===== src/rtl/mem_arb_pkg.sv =====
// Shared types and default sizes for the instruction-fetch / load-store memory arbiter.
package mem_arb_pkg;

    localparam int unsigned DEF_ADDR_W  = 9;
    localparam int unsigned DEF_DATA_W  = 32;
    localparam int unsigned DEF_TIMEOUT = 15;

    typedef enum logic [1:0] {
        IDLE,
        MEM,
        RESP
    } arb_state_e;

    typedef enum logic [1:0] {
        GNT_NONE,
        GNT_IF,
        GNT_LS
    } grant_e;

endpackage


===== src/rtl/mem_arb_watchdog.sv =====
// Counts MEM cycles without mem_ack and flags expiry on the TIMEOUT-th such cycle.
// Only instantiated when MEM_ARB_TIMEOUT_EN is defined.
module mem_arb_watchdog #(
    parameter int unsigned TIMEOUT = 15
) (
    input  logic clk,
    input  logic reset,
    input  logic start,
    input  logic active,
    input  logic ack,
    output logic expired
);

    localparam int unsigned CNT_W = $clog2(TIMEOUT + 1);

    logic [CNT_W-1:0] count;

    // count holds the number of ack-less MEM cycles already completed
    always_ff @(posedge clk or posedge reset) begin
        if (reset) begin
            count <= '0;
        end else if (start) begin
            count <= '0;
        end else if (active && !ack && !expired) begin
            count <= count + 1'b1;
        end
    end

    assign expired = active && !ack && (count == CNT_W'(TIMEOUT - 1));

endmodule


===== src/rtl/mem_arbiter.sv =====
// Fixed-priority (LS over IF) arbiter for the shared data-memory port with a req/ack handshake.
// Optional mem_ack watchdog enabled by defining MEM_ARB_TIMEOUT_EN.
module mem_arbiter
    import mem_arb_pkg::*;
#(
    parameter int unsigned ADDR_W  = DEF_ADDR_W,
    parameter int unsigned DATA_W  = DEF_DATA_W,
    parameter int unsigned TIMEOUT = DEF_TIMEOUT
) (
    input  logic              clk,
    input  logic              reset,
    input  logic              if_req,
    input  logic [ADDR_W-1:0] if_addr,
    output logic [DATA_W-1:0] if_rdata,
    output logic              if_valid,
    input  logic              ls_req,
    input  logic              ls_we,
    input  logic [ADDR_W-1:0] ls_addr,
    input  logic [DATA_W-1:0] ls_wdata,
    output logic [DATA_W-1:0] ls_rdata,
    output logic              ls_valid,
    output logic              mem_req,
    output logic              mem_we,
    output logic [ADDR_W-1:0] mem_addr,
    output logic [DATA_W-1:0] mem_wdata,
    input  logic [DATA_W-1:0] mem_rdata,
    input  logic              mem_ack,
    output logic              stall,
    output logic              err
);

    if (TIMEOUT < 1) begin : g_bad_timeout
        $error("mem_arbiter: TIMEOUT must be at least 1");
    end

    arb_state_e        state, state_d;
    grant_e            grant, grant_d;
    logic              grant_now;
    logic              done;
    logic              in_mem;
    logic              expired;
    logic [DATA_W-1:0] resp_data;

    assign in_mem = (state == MEM);

    always_ff @(posedge clk or posedge reset) begin
        if (reset) begin
            state <= IDLE;
            grant <= GNT_NONE;
        end else begin
            state <= state_d;
            grant <= grant_d;
        end
    end

    always_comb begin
        state_d   = state;
        grant_d   = grant;
        grant_now = 1'b0;
        done      = 1'b0;
        case (state)
            IDLE: begin
                if (ls_req) begin
                    grant_d   = GNT_LS;
                    state_d   = MEM;
                    grant_now = 1'b1;
                end else if (if_req) begin
                    grant_d   = GNT_IF;
                    state_d   = MEM;
                    grant_now = 1'b1;
                end
            end
            MEM: begin
                if (mem_ack || expired) begin
                    state_d = RESP;
                    done    = 1'b1;
                end
            end
            RESP: begin
                state_d = IDLE;
                grant_d = GNT_NONE;
            end
            default: begin
                state_d = IDLE;
                grant_d = GNT_NONE;
            end
        endcase
    end

    // stores and watchdog aborts both complete with zero read data
    assign resp_data = (!mem_ack || mem_we) ? '0 : mem_rdata;

    always_ff @(posedge clk or posedge reset) begin
        if (reset) begin
            mem_we    <= 1'b0;
            mem_addr  <= '0;
            mem_wdata <= '0;
            if_rdata  <= '0;
            ls_rdata  <= '0;
        end else begin
            if (grant_now) begin
                mem_we    <= ls_req ? ls_we : 1'b0;
                mem_addr  <= ls_req ? ls_addr : if_addr;
                mem_wdata <= ls_req ? ls_wdata : '0;
            end
            if (done) begin
                if (grant == GNT_LS) begin
                    ls_rdata <= resp_data;
                end else begin
                    if_rdata <= resp_data;
                end
            end
        end
    end

    assign mem_req  = in_mem;
    assign if_valid = (state == RESP) && (grant == GNT_IF);
    assign ls_valid = (state == RESP) && (grant == GNT_LS);
    assign stall    = (if_req & ~if_valid) | (ls_req & ~ls_valid);

`ifdef MEM_ARB_TIMEOUT_EN
    logic timed_out;

    mem_arb_watchdog #(
        .TIMEOUT (TIMEOUT)
    ) u_watchdog (
        .clk     (clk),
        .reset   (reset),
        .start   (grant_now),
        .active  (in_mem),
        .ack     (mem_ack),
        .expired (expired)
    );

    always_ff @(posedge clk or posedge reset) begin
        if (reset) begin
            timed_out <= 1'b0;
        end else if (state == MEM) begin
            timed_out <= expired;
        end else if (state == IDLE) begin
            timed_out <= 1'b0;
        end
    end

    assign err = (state == RESP) && timed_out;
`else
    assign expired = 1'b0;
    assign err     = 1'b0;
`endif

endmodule


===== config.mk =====
export PLATFORM = asap7
export DESIGN_NAME = mem_arbiter
export DESIGN_NICKNAME = d
export VERILOG_FILES = /design/src/rtl/mem_arb_pkg.sv /design/src/rtl/mem_arb_watchdog.sv /design/src/rtl/mem_arbiter.sv
export SDC_FILE = /design/constraint.sdc
export NUM_CORES = 1
export LEC_CHECK = 0
export ABC_CLOCK_PERIOD_IN_PS = 335
export BUFFER_PORTS_ARGS = -buffer_cell BUFx2_ASAP7_75t_R
export CAP_MARGIN = 20
export CORE_UTILIZATION = 51
export CORNER = BC
export DETAILED_ROUTE_END_ITERATION = 10
export PLACE_DENSITY = 0.9
export SLEW_MARGIN = 5
export SYNTH_ARGS = -nofsm -noshare
export SYNTH_HDL_FRONTEND = slang
export SYNTH_SLANG_ARGS = --single-unit

===== constraint.sdc =====
# times in ps, capacitances in fF
create_clock -name clk -period 335 [get_ports clk]
set_clock_uncertainty 15 [all_clocks]
set_input_delay 67 -clock clk [delete_from_list [all_inputs] [get_ports clk]]
set_output_delay 67 -clock clk [all_outputs]
set_load 3 [all_outputs]

* After elaboration in Yosys (flattened, before gate mapping) *
Cells that the tools add are included.

word-level totals
  bits in registers = 110
  input bits = 88
  output and inout bits = 111
  logic and storage cells = 44

cells by class
  equality and inequality tests = 6
  mux-type cells = 15
  bitwise logic cells = 7
  reduce and logical (&&, ||, !) cells = 9

operators with widths
  cell                                                   number
  2-to-1 mux 32 bit                                      2
  2-to-1 mux 9 bit                                       1
  2-to-1 mux 2 bit                                       4
  case mux 2 bit (2 select lines)                        2
  AND reduction 2 bit                                    4
  2-to-1 mux 1 bit                                       6
  equality test 2 x 1 -> 1 bit, second input constant    2
  equality test 2 bit, second input constant             2
  NOT 1 bit                                              4
  inequality test 3 bit, second input constant           1
  AND 1 bit                                              2
  logical AND 1 bit                                      2
  logical NOT 2 bit                                      1
  inequality test 2 x 1 -> 1 bit, second input constant  1
  logical NOT 1 bit                                      1
  logical OR 1 bit                                       1
  OR 1 bit                                               1

* Depth between registers and ports, before layout *
Gate-level depths: netlist (run 1).

  depth after elaboration = 5
  mapped depth = 5
  depth with buffers taken out = 4

* Worst setup path after synthesis (run 1) *
Ideal clock, no wire load.

  path kind = in2out
  from = input port ls_req
  to = output port stall
  data arrival time = 137.1 ps
  data required time = 253.0 ps
  setup slack = 115.9 ps
  stages on the path = 3
  buffers on the path = 2
  path through = BUFx2 > BUFx2 > AO22x1

on the way
  cells in the longest elaborated chain, start to end = 2

RTL lines
  item         line                RTL
  from (decl)  mem_arbiter.sv:16   input logic ls_req,
  AND 1 bit    mem_arbiter.sv:119  assign stall = (if_req & ~if_valid) | (ls_req & ~ls_valid);
  OR 1 bit     mem_arbiter.sv:119
  to (decl)    mem_arbiter.sv:28   output logic stall,

No other way between the ends.

* Worst setup path in the final report (run 1) *
  from = register state[0]
  to = output port stall

on the way
  cells in the longest elaborated chain, start to end = 5

RTL lines
  item                                  line                                    RTL
  from (decl)                           mem_arbiter.sv:36                       arb_state_e state, state_d;
  from (signal assigned)                mem_arbiter.sv:51                       state <= state_d;
  equality test 2 bit *                 mem_arbiter.sv:117, mem_arbiter.sv:118
  logical AND 1 bit (on tied branches)  mem_arbiter.sv:117, mem_arbiter.sv:118
  NOT 1 bit                             mem_arbiter.sv:119
  AND 1 bit                             mem_arbiter.sv:119
  OR 1 bit *                            mem_arbiter.sv:119

Mark *: on every way between the ends. The rest lies on a longest branch, timed or not.

==> results of run 1 <==
-- sequential cells by signal (all words and copies together) (netlist names) --
name       flops
if_rdata      32
ls_rdata      32
mem_wdata     32
mem_addr       9
grant          2
state          2
mem_we         1
-- area by class of cell --
type	count	area, um2
multi-input combinational	207	21.70
sequential	110	41.70
tie	111	4.855
tap	86	2.508
timing repair buffer	202	14.92
inverter	124	5.526
clock inverter	4	0.3645
clock buffer	11	1.268
fill	655	44.47
-- layer usage --
layer,GRT usage (%),part of all wire (%),wire (um)
M2,22.43,30,504
M3,20.00,47,791
M4,5.191,16,264
M5,5.415,7.1,120
M6,0,0,0
M7,0,0,0
-- power breakdown --
group / leakage, nW / switching (mW) / internal, mW
Clock: 1.27 / 0.163 / 0.100
Sequential: 12.0 / 0.0936 / 0.775
Combinational: 26.7 / 0.676 / 0.485
Total: 40.0 / 0.933 / 1.36
-- per-stage QoR --
step | instance area (um2) | hold slack, ps | worst slack (ps)
after floorplan | 77.01 | 23.04 | 49.98
after global placement | 91.20 | 24.01 | 104.9
after detailed placement | 91.20 | 24.52 | 101.4
after CTS | 92.83 | 12.85 | 51.49
after global routing | 92.83 | 10.89 | 46.09
final | 92.83 | 13.29 | 51.76
-- critical path, stage by stage (launching register included) --
cell and delay (ps):
DFFASRHQNx1 65, INVx4 12, OR4x2 34, AO22x1 21, BUFx2 18
-- path summary, 6_finish.rpt --
| kind | from | end | slack (ps) | depth (start not counted) |
|---|---|---|---|---|
| max in group asynchronous | reset | ls_rdata[13] | 215 | 3 |
| worst max-delay path | state[0] | stall | 52 | 4 |
| worst min register to register | mem_addr[2] | mem_addr[2] | 25 | 1 |
| min in group asynchronous | reset | mem_wdata[24] | 20 | 2 |
| worst max register to register | state[0] | if_rdata[2] | 97 | 4 |
| worst min-delay path | ls_wdata[27] | mem_wdata[27] | 13 | 2 |
-- cell usage in the layout, fill, tap and decap left out, drive strengths merged --
cell / netlist / final
BUF: 35 / 213
AND3: 34 / 34
AO21: 67 / 67
AOI21: 10 / 10
OA211: 9 / 9
TIEHI: 1 / 110
AND4: 32 / 32
AND5: 1 / 1
OR3: 1 / 1
AO22: 1 / 1
TIELO: 1 / 1
DFFASRHQN: 110 / 110
OR4: 2 / 2
AO32: 33 / 33
AND2: 3 / 3
OAI21: 1 / 1
NAND2: 12 / 12
INV: 124 / 128
OA21: 1 / 1
-- logic make-up (layout without fill, tap and decap cells) --
group                  count (synthesis)  in the layout
buffers and inverters                159            341
flip-flops                           110            110
other                                  2            111
AND/OR/NAND/NOR                       85             85
AO/OA/AOI/OAI                        122            122
==> results.md, run 1 <==
- Largest area contributor in the netlist: DFFASRHQNx1
- Mapped Area: around 72 um2
- Final worst path period share: 84.55%
- Hold_buf cts: 0
- Overall global routing resource usage: between 10% and 20%
- RSZ-0062 raised after global routing: no
- Via-to-Cell Ratio: ~6.7
- Chip Height: 13.90 um
- Largest net degree at the start of global routing: 65
- Later-pin clock latency in the skew report: ~50 ps
- GRT overflow: 0
- Total Power: 2.293 mW
- DRC: 0
- Initial Util: 52.62%
- Largest family of logic cells by synthesized area: compound AO/OA/AOI/OAI gates
- Seq/Total Area, Yosys: 57.72%
- Syn_area_per_cell: around 0.15 um2
- Critical path endpoint category: output pin
- Post-synth top cells: INVx1 (121), DFFASRHQNx1 (110), AO21x2 (59), AND3x1 (33), AO32x1 (33)
- Top cell type's share of synthesized area: 57.72%
- Root Driver: BUFx4
- Post-Layout Cell Count: approximately 860
- Synth Register Bits: 110
- Area Overhead vs Synth: 28.50%
- # Post-CTS Setup Buffers: 0
- Min Tclk post-route: 283.2 ps
- Max-slew violations: 0
- Num CTS Buffers: 9
- Fmax: roughly 3.5 GHz
- Post-CTS Resized: 0
- Placer Congestion: 0.5816
- Clock sinks: 110
- Area share of fa/ha/maj cells after synthesis: 0%
- Antenna Nets Post-Route: 0
- Yosys warns: 1
- Critical-path maximum fanout: 6
- Rel. slew slack: 66.20%
- TNS Setup: 0 ps
- CP Class: flip-flop to output pin
- H-tree levels: 3
- Vias in the first global route: roughly 5.5k
- Die Width: 13.90 um
- XOR/XNOR share of the synthesized area: 0%
- TritonCTS clock tree: built
- Drt wl/cell: between 1.5 and 2 um
- Clock-pin slew on the worst setup and hold paths: between 20 and 25 ps
- Ys flop type: DFFASRHQNx1
- WL final: 1.680 mm
- IO Pins: 199
- Area contributors post-synth: DFFASRHQNx1 (58%), AO21x2 (8.3%), INVx1 (7.3%)
- Peak supply drop: around 0.0080 V
- Worst hold path type: input pin to flip-flop
- Final core occ: between 60% and 70%
- Maxcap violations: 0
- Async SR Flop Fraction: 100.0%
- Drt pass-1 iters: 4
- Layout cell share with drive strength beyond 1: 39.01%
- Compound-Gate Fraction of Synth Area: roughly 18%
- Worst EP arrival: 201 ps
- Final nets: 853
- Tightest Pin Transition: around 110 ps
- Final Hold Fails: 0
- Startpoint types: flip-flop
- Antenna diodes: 0
- Die ar.: 193.2 um2
- PortBufs: 197
- Count of final setup violators: 0
- Post-synthesis simple-gate area fraction: 11.85%
- Outcome: completed
- DR vias: 5714
- Iteration-0 DRC Markers: 113
- Wire length of the first global-routing pass: 2.660 mm
- Dpl cells: 840
- Number of core rows: between 40 and 50
- Yosys cell types: 30
- CTS max path bufs: 2
- Required time worst endpoint: between 200 and 300 ps
- P_leak: 40.02 nW
- PD cells: between 20000 and 25000 nW/um2
- DP Wirelength: approximately 1.3 mm
- Most common cell in the netlist: INVx1
- Post-synthesis instance total: around 480
- Core Region: 137.3 um2
Note: power is estimated with default switching activity, not from simulation.
==> run 2: changes to the inputs <==
ABC_AREA = 1   (was not set)
ABC_CLOCK_PERIOD_IN_PS = 240   (was 335)
CORE_UTILIZATION = 48   (was 51)
PLACE_DENSITY = 0.88   (was 0.9)
clock period = 240 ps   (was 335 ps; I/O delays follow)
==> run 2 against run 1 <==
Against the previous run: setup slack got worse by 45 ps; combinational power up 72%; synthesized area grew 13%; cell count grew 22%; wire length up 12%; sequential share of layout area decreased by 7.5 points; critical path depth did not move; critical path type unchanged; largest cell class unchanged.
==> results.md, run 2 <==
- Routed M4 length: 223 um
- RSZ-0062 raised after global routing: no
- Chip Height: 15.02 um
- Internal power: 1.894 mW
- Largest area contributor in the netlist: DFFASRHQNx1
- Number of core rows: 47
- P_leak: 49.32 nW
- Wire length on M2: 595 um
- CTS max path bufs: 2
- Num CTS Buffers: 9
- Biggest regs: if_rdata: 32 flops, ls_rdata: 32 flops, mem_wdata: 32 flops
- Via-to-Cell Ratio: 6.060
- Hold Path Stages: 4
- Wire length of the first global-routing pass: 3.002 mm
- Outcome: completed
- Mapped Area: between 80 and 90 um2
- Area contributors post-synth: DFFASRHQNx1 (51%), OAI21x1 (19%), INVx1 (7.8%)
- TritonCTS clock tree: built
- Worst EP arrival: 170 ps
- Post-synth top cells: INVx1 (145), OAI21x1 (131), DFFASRHQNx1 (110), OAI22x1 (34), NAND2x1 (33)
- Drt wl/cell: ~1.8 um
- H-tree levels: 3
- Worst Slack Setup Final: 7.049 ps
- Startpoint types: flip-flop
- Yosys cell types: 24
- Layout cell share with drive strength beyond 1: roughly 38%
- PD cells: roughly 32000 nW/um2
- Most frequent cells in the layout: BUFx2 (284), INVx1 (144), OAI21x1 (131)
- Hold endpoint: mem_wdata[26]
- Top cell type's share of synthesized area: between 50 and 60%
- Synth Register Bits: 110
- Reg-to-reg startpoint: state[1]
- Overall global routing resource usage: between 10% and 20%
- Worst r2r path cells: 6
- M3 routed WL: 940 um
- Sw frac: 46.43%
- Final core occ: 67.77%
- Die Width: 15.02 um
- Gate power share: 56.2%
- Largest net degree at the start of global routing: 33
- DRC: 0
- PortBufs: slightly below 200
- Required time worst endpoint: 177 ps
- Rel. slew slack: 68.61%
- Final worst path period share: 97.06%
- Most common cell in the netlist: INVx1
- Drt pass-1 iters: 4
- GRT overflow: 0
- Later-pin clock latency in the skew report: approximately 50 ps
- Reg power frac: between 30 and 40%
- Initial Util: 49.49%
- Clock-pin slew on the worst setup and hold paths: 24 ps
- Placer Congestion: 0.5638
- Vias in the first global route: 6089
- DR vias: 6345
- Worst hold path type: input pin to flip-flop
- Tightest Pin Transition: about 100 ps
- Hold_sp: ls_wdata[26]
- Total Power: 3.536 mW
- Count of final setup violators: 0
- Die ar.: approximately 230 um2
- CP Class: flip-flop to output pin
- Iteration-0 DRC Markers: 92
- TNS Setup: 0 ps
- Clock Power Share: between 10% and 20%
- R2r setup slk: a little over 30 ps
- Final Hold Fails: 0
- Antenna Nets Post-Route: 0
- DP Wirelength: approximately 1.3 mm
- Async SR Flop Fraction: 100.0%
- Fmax: 4.293 GHz
- Antenna diodes: 0
- P_sw: 1.642 mW
- Clock sinks: 110
- Peak supply drop: around 0.0086 V
- Yosys warns: 1
- Post-synthesis instance total: 546
- Critical-path maximum fanout: 3
- Root Driver: BUFx4
- Min Tclk post-route: 233.0 ps
- Critical path endpoint category: output pin
- IO Pins: 199
- Reg-to-reg endpoint: if_rdata[17]
- Area Overhead vs Synth: 36.93%
- Pre-CTS WS: 35.99 ps
- Max-slew violations: 0
- Seq/Total Area, Yosys: 51.23%
- Final nets: 1036
- Ys flop type: DFFASRHQNx1
- Syn_area_per_cell: ~0.15 um2
- Core Region: 164.5 um2
- Commonest non-fill, non-tap cell in the layout: BUFx2
- WL final: roughly 1.9 mm
- Maxcap violations: 0
[run 2: changes by cell type in the layout (fill, tap and decap cells not counted), moves of 23 or more]
| cell | change |
|---|---|
| OAI21x1 | +130 |
| NAND2x1 | +23 |
| INVx1 | +24 |
| BUFx2 | +87 |
| AO32x1 | -33 |
| AND3x1 | -33 |
| AND4x1 | -31 |
| AO21x2 | -59 |
| OAI22x1 | +34 |
[run 2: through the flow]
step / cells / hold slack [ps] / instance area, um2
after floorplan: 655 / 22.82 / 86.18
after global placement: 934 / 23.63 / 102.4
after detailed placement: 934 / 23.69 / 102.4
after CTS: 1034 / 0.04584 / 110.4
after global routing: 1047 / -0.3145 / 111.5
final: 1047 / 1.616 / 111.5
[run 2: layout make-up]
class	instances	area, um2
repair buffers	318	24.67
flip-flops and latches	110	41.70
inverters	148	6.546
well taps	94	2.741
clock buffers	12	1.443
tie cells	111	4.855
fillers	748	53.00
multi-input cells	250	29.17
clock inverters	4	0.3353
[run 2: critical path, stage by stage (launching register included)]
cell and delay [ps]:
DFFASRHQNx1 56, INVx3 12, AND4x1 26, OAI21x1 8, BUFx2 17
[run 2: kinds of logic (layout without fill, tap and decap cells)]
group           count (synthesis)  after routing  share of synthesized area (%)
compound gates                185            185                          27.66
other cells                     2            111                         0.1075
buf+inv                       184            482                          12.99
flops                         110            110                          51.23
simple gates                   65             65                          8.024
[run 2: per-layer routing]
layer	share of wire [%]	track usage (%)
M2	32	21.45
M3	50	20.89
M4	12	3.427
M5	6.5	4.560
M6	0	0
M7	0	0
[run 2: power by group through the flow]
stage          clock, mW  combinational [mW]  sequential, mW
5_1_grt            0.410                2.08            1.18
2_1_floorplan          0                1.45            1.18
4_1_cts            0.394                1.96            1.16
3_5_place_dp           0                1.89            1.20
3_3_place_gp           0                1.88            1.19
6_report           0.387                1.99            1.16
[run 2: worst max path at each step]
stage	end	from	slack, ps	depth (start not counted)
after floorplan	ls_valid	grant[0]	34	4
after detailed placement	if_rdata[16]	grant[0]	36	5
after CTS	stall	grant[1]	2	4
after global placement	stall	grant[0]	39	5
final	stall	state[1]	7	4
after global routing	stall	state[0]	0.2	5
[run 2: repair_timing]
item,in CTS,in global routing
hold buffers,78,9
endpoints found under the hold margin,105,9
pin swaps,1,0
endpoints found under the setup margin,4,1
cloned,0,0
setup buffers,6,4
resized for setup,0,0
==> run 3: changes to the inputs <==
CAP_MARGIN = 5   (was 20)
CELL_PAD_IN_SITES_DETAIL_PLACEMENT = 1   (was not set)
CELL_PAD_IN_SITES_GLOBAL_PLACEMENT = 1   (was not set)
CORE_MARGIN = 0.75   (was not set)
CORE_UTILIZATION = 37   (was 48)
PLACE_DENSITY = 0.87   (was 0.88)
==> run 3 against run 2 <==
Against the previous run: combinational power is essentially flat; via count grew 3.0%; wire length grew 18%; clock power grew 5.9%; clock-buffer cell count shrank 1; total power grew 1.8%; global-route usage grew 0.051 points; setup slack lost 0.88 ps; critical path depth is the same; die area grew 18%; worst hold slack lost 0.14 ps; first-iteration DRC count grew 32%; largest power group unchanged.
==> results.md, run 3 (synthesis gave the netlist of run 2 again) <==
- Outcome: completed
- Final Hold Fails: 0
- Biggest regs: if_rdata: 32 flops, ls_rdata: 32 flops, mem_wdata: 32 flops
- RSZ-0062 raised after global routing: yes
- Fmax: 4.277 GHz
- H-tree levels: 3
- Antenna diodes: 0
- Slowest stage delay, CP: 58 ps
- Layout cell share with drive strength beyond 1: 38.51%
- Commonest non-fill, non-tap cell in the layout: BUFx2
- Number of core rows: 54
- Hold Path Stages: 4
- Area Overhead vs Synth: 38.51%
- Uppermost layer routed: M5
- Post-Layout Cell Count: around 1.1k
- Clock sinks: 110
- Routed M4 length: around 160 um
- Tightest Pin Transition: 99.51 ps
- Chip Height: 16.33 um
- Overall global routing resource usage: roughly a tenth
- Num CTS Buffers: 9
- Sw frac: about 47%
- Wire length on M2: 748 um
- DR vias: 6533
- PD cells: 31920 nW/um2
- P_leak: 49.77 nW
- DP Wirelength: 1.485 mm
- Critical-path maximum fanout: 4
- Die ar.: 266.7 um2
- Die Width: between 15 and 20 um
- Maxcap violations: 0
- Reg power frac: 32.5%
- Peak supply drop: 0.007126 V
- Worst hold path type: input pin to flip-flop
- Min Tclk post-route: 233.8 ps
- Root Driver: BUFx4
- CP Class: flip-flop to output pin
- TNS Setup: 0 ps
- Crit path cell chain: INVx3, AND4x1, OAI21x1, BUFx3
- R2r setup slk: just under 30 ps
- Max-slew violations: 0
- # fillers: 1557
- Core Region: 215.7 um2
- Drt pass-1 iters: 3
- Initial Util: 37.73%
- Vias in the first global route: approximately 6.6k
- TritonCTS clock tree: built
- Critical path endpoint category: output pin
- Internal power: 1.908 mW
- Clock Power Share: 11.4%
- Worst r2r path cells: 7
- Startpoint types: flip-flop
- Rel. slew slack: slightly below 70%
- Final instance area: 112.7 um2
- Final worst path period share: 97.43%
- PortBufs: 197
- Worst setup path startpoint: state[1]
- Gate power share: 56.1%
- WL final: 2.217 mm
- Final nets: 1049
- Wire length of the first global-routing pass: between 3 and 4 mm
- Critical path's slowest cell: DFFASRHQNx1
- DRC: 0
- Largest net degree at the start of global routing: 33
- Most frequent cells in the layout: BUFx2 (290), INVx1 (144), OAI21x1 (131)
- CTS max path bufs: 2
- Antenna Nets Post-Route: 0
- Clock-pin slew on the worst setup and hold paths: 25 ps
- P_sw: 1.690 mW
- GRT overflow: 0
- Dpl cells: approximately 950
- Count of final setup violators: 0
- Iteration-0 DRC Markers: 121
- Placer Congestion: ~0.55
- Later-pin clock latency in the skew report: between 40 and 50 ps
- Hold_sp: ls_wdata[8]
- M3 routed WL: 1.207 mm
- Drt wl/cell: 2.064 um
- Worst EP arrival: 171 ps
- Required time worst endpoint: 177 ps
- Total Power: 3.598 mW
- Final core occ: around 52%
- Reg-to-reg startpoint: grant[1]
- Placed Area: 102.9 um2
- IO Pins: a little under 200
- Via-to-Cell Ratio: approximately 6
-- run 3: worst paths after layout --
check                                end
hold reg to reg            mem_wdata[25]
hold / removal              mem_wdata[8]
min in group asynchronous  mem_wdata[18]
max in group asynchronous    if_rdata[1]
setup / recovery                   stall
setup reg to reg            if_rdata[22]
-- run 3: cell type report --
type | count | area [um2] | area share (%)
flip-flops and latches | 110 | 41.70 | 36.98
multi-input cells | 250 | 29.17 | 25.88
repair buffers | 331 | 25.49 | 22.60
inverters | 148 | 6.546 | 5.806
tie cells | 111 | 4.855 | 4.306
well taps | 108 | 3.149 | 2.793
clock buffers | 11 | 1.385 | 1.229
clock inverters | 5 | 0.4520 | 0.4009
-- run 3: stage by stage --
| step | setup slack [ps] | hold WS [ps] |
|---|---|---|
| 2_1_floorplan | 33.89 | 22.82 |
| 3_3_place_gp | 36.75 | 23.74 |
| 3_5_place_dp | 35.11 | 23.85 |
| 4_1_cts | 0.6378 | 0.1018 |
| 5_1_grt | -0.5911 | 0.01904 |
| 6_report | 6.166 | 1.473 |
-- run 3: power by group through the flow --
stage                     logic (mW)  registers (mW)  clock network, mW
after floorplan                 1.45            1.18                  0
after global placement          1.89            1.20                  0
after detailed placement        1.91            1.20                  0
after CTS                       2.01            1.17              0.413
after global routing            2.11            1.18              0.431
final                           2.02            1.17              0.410
-- run 3: layer usage --
metal / track usage [%] / vias to the layer above
M5: 3.309 / 0
M7: 0 / -
M2: 20.52 / 3628
M3: 23.31 / 367
M1: - / 2395
M6: 0 / 0
M4: 2.664 / 143
-- run 3: timing repair --
action | CTS | global route
setup buffers | 10 | 2
pin swaps | 0 | 2
setup endpoints to repair | 4 | 1
hold buffers | 86 | 8
endpoints found under the hold margin | 115 | 8
gates resized for setup | 0 | 1
-- run 3: worst max-delay path, delay by kind of cell (launching register included) --
family	cells	cell delay, ps
simple gates	1	28
buf+inv	2	25
compound gates	1	9
flops	1	58
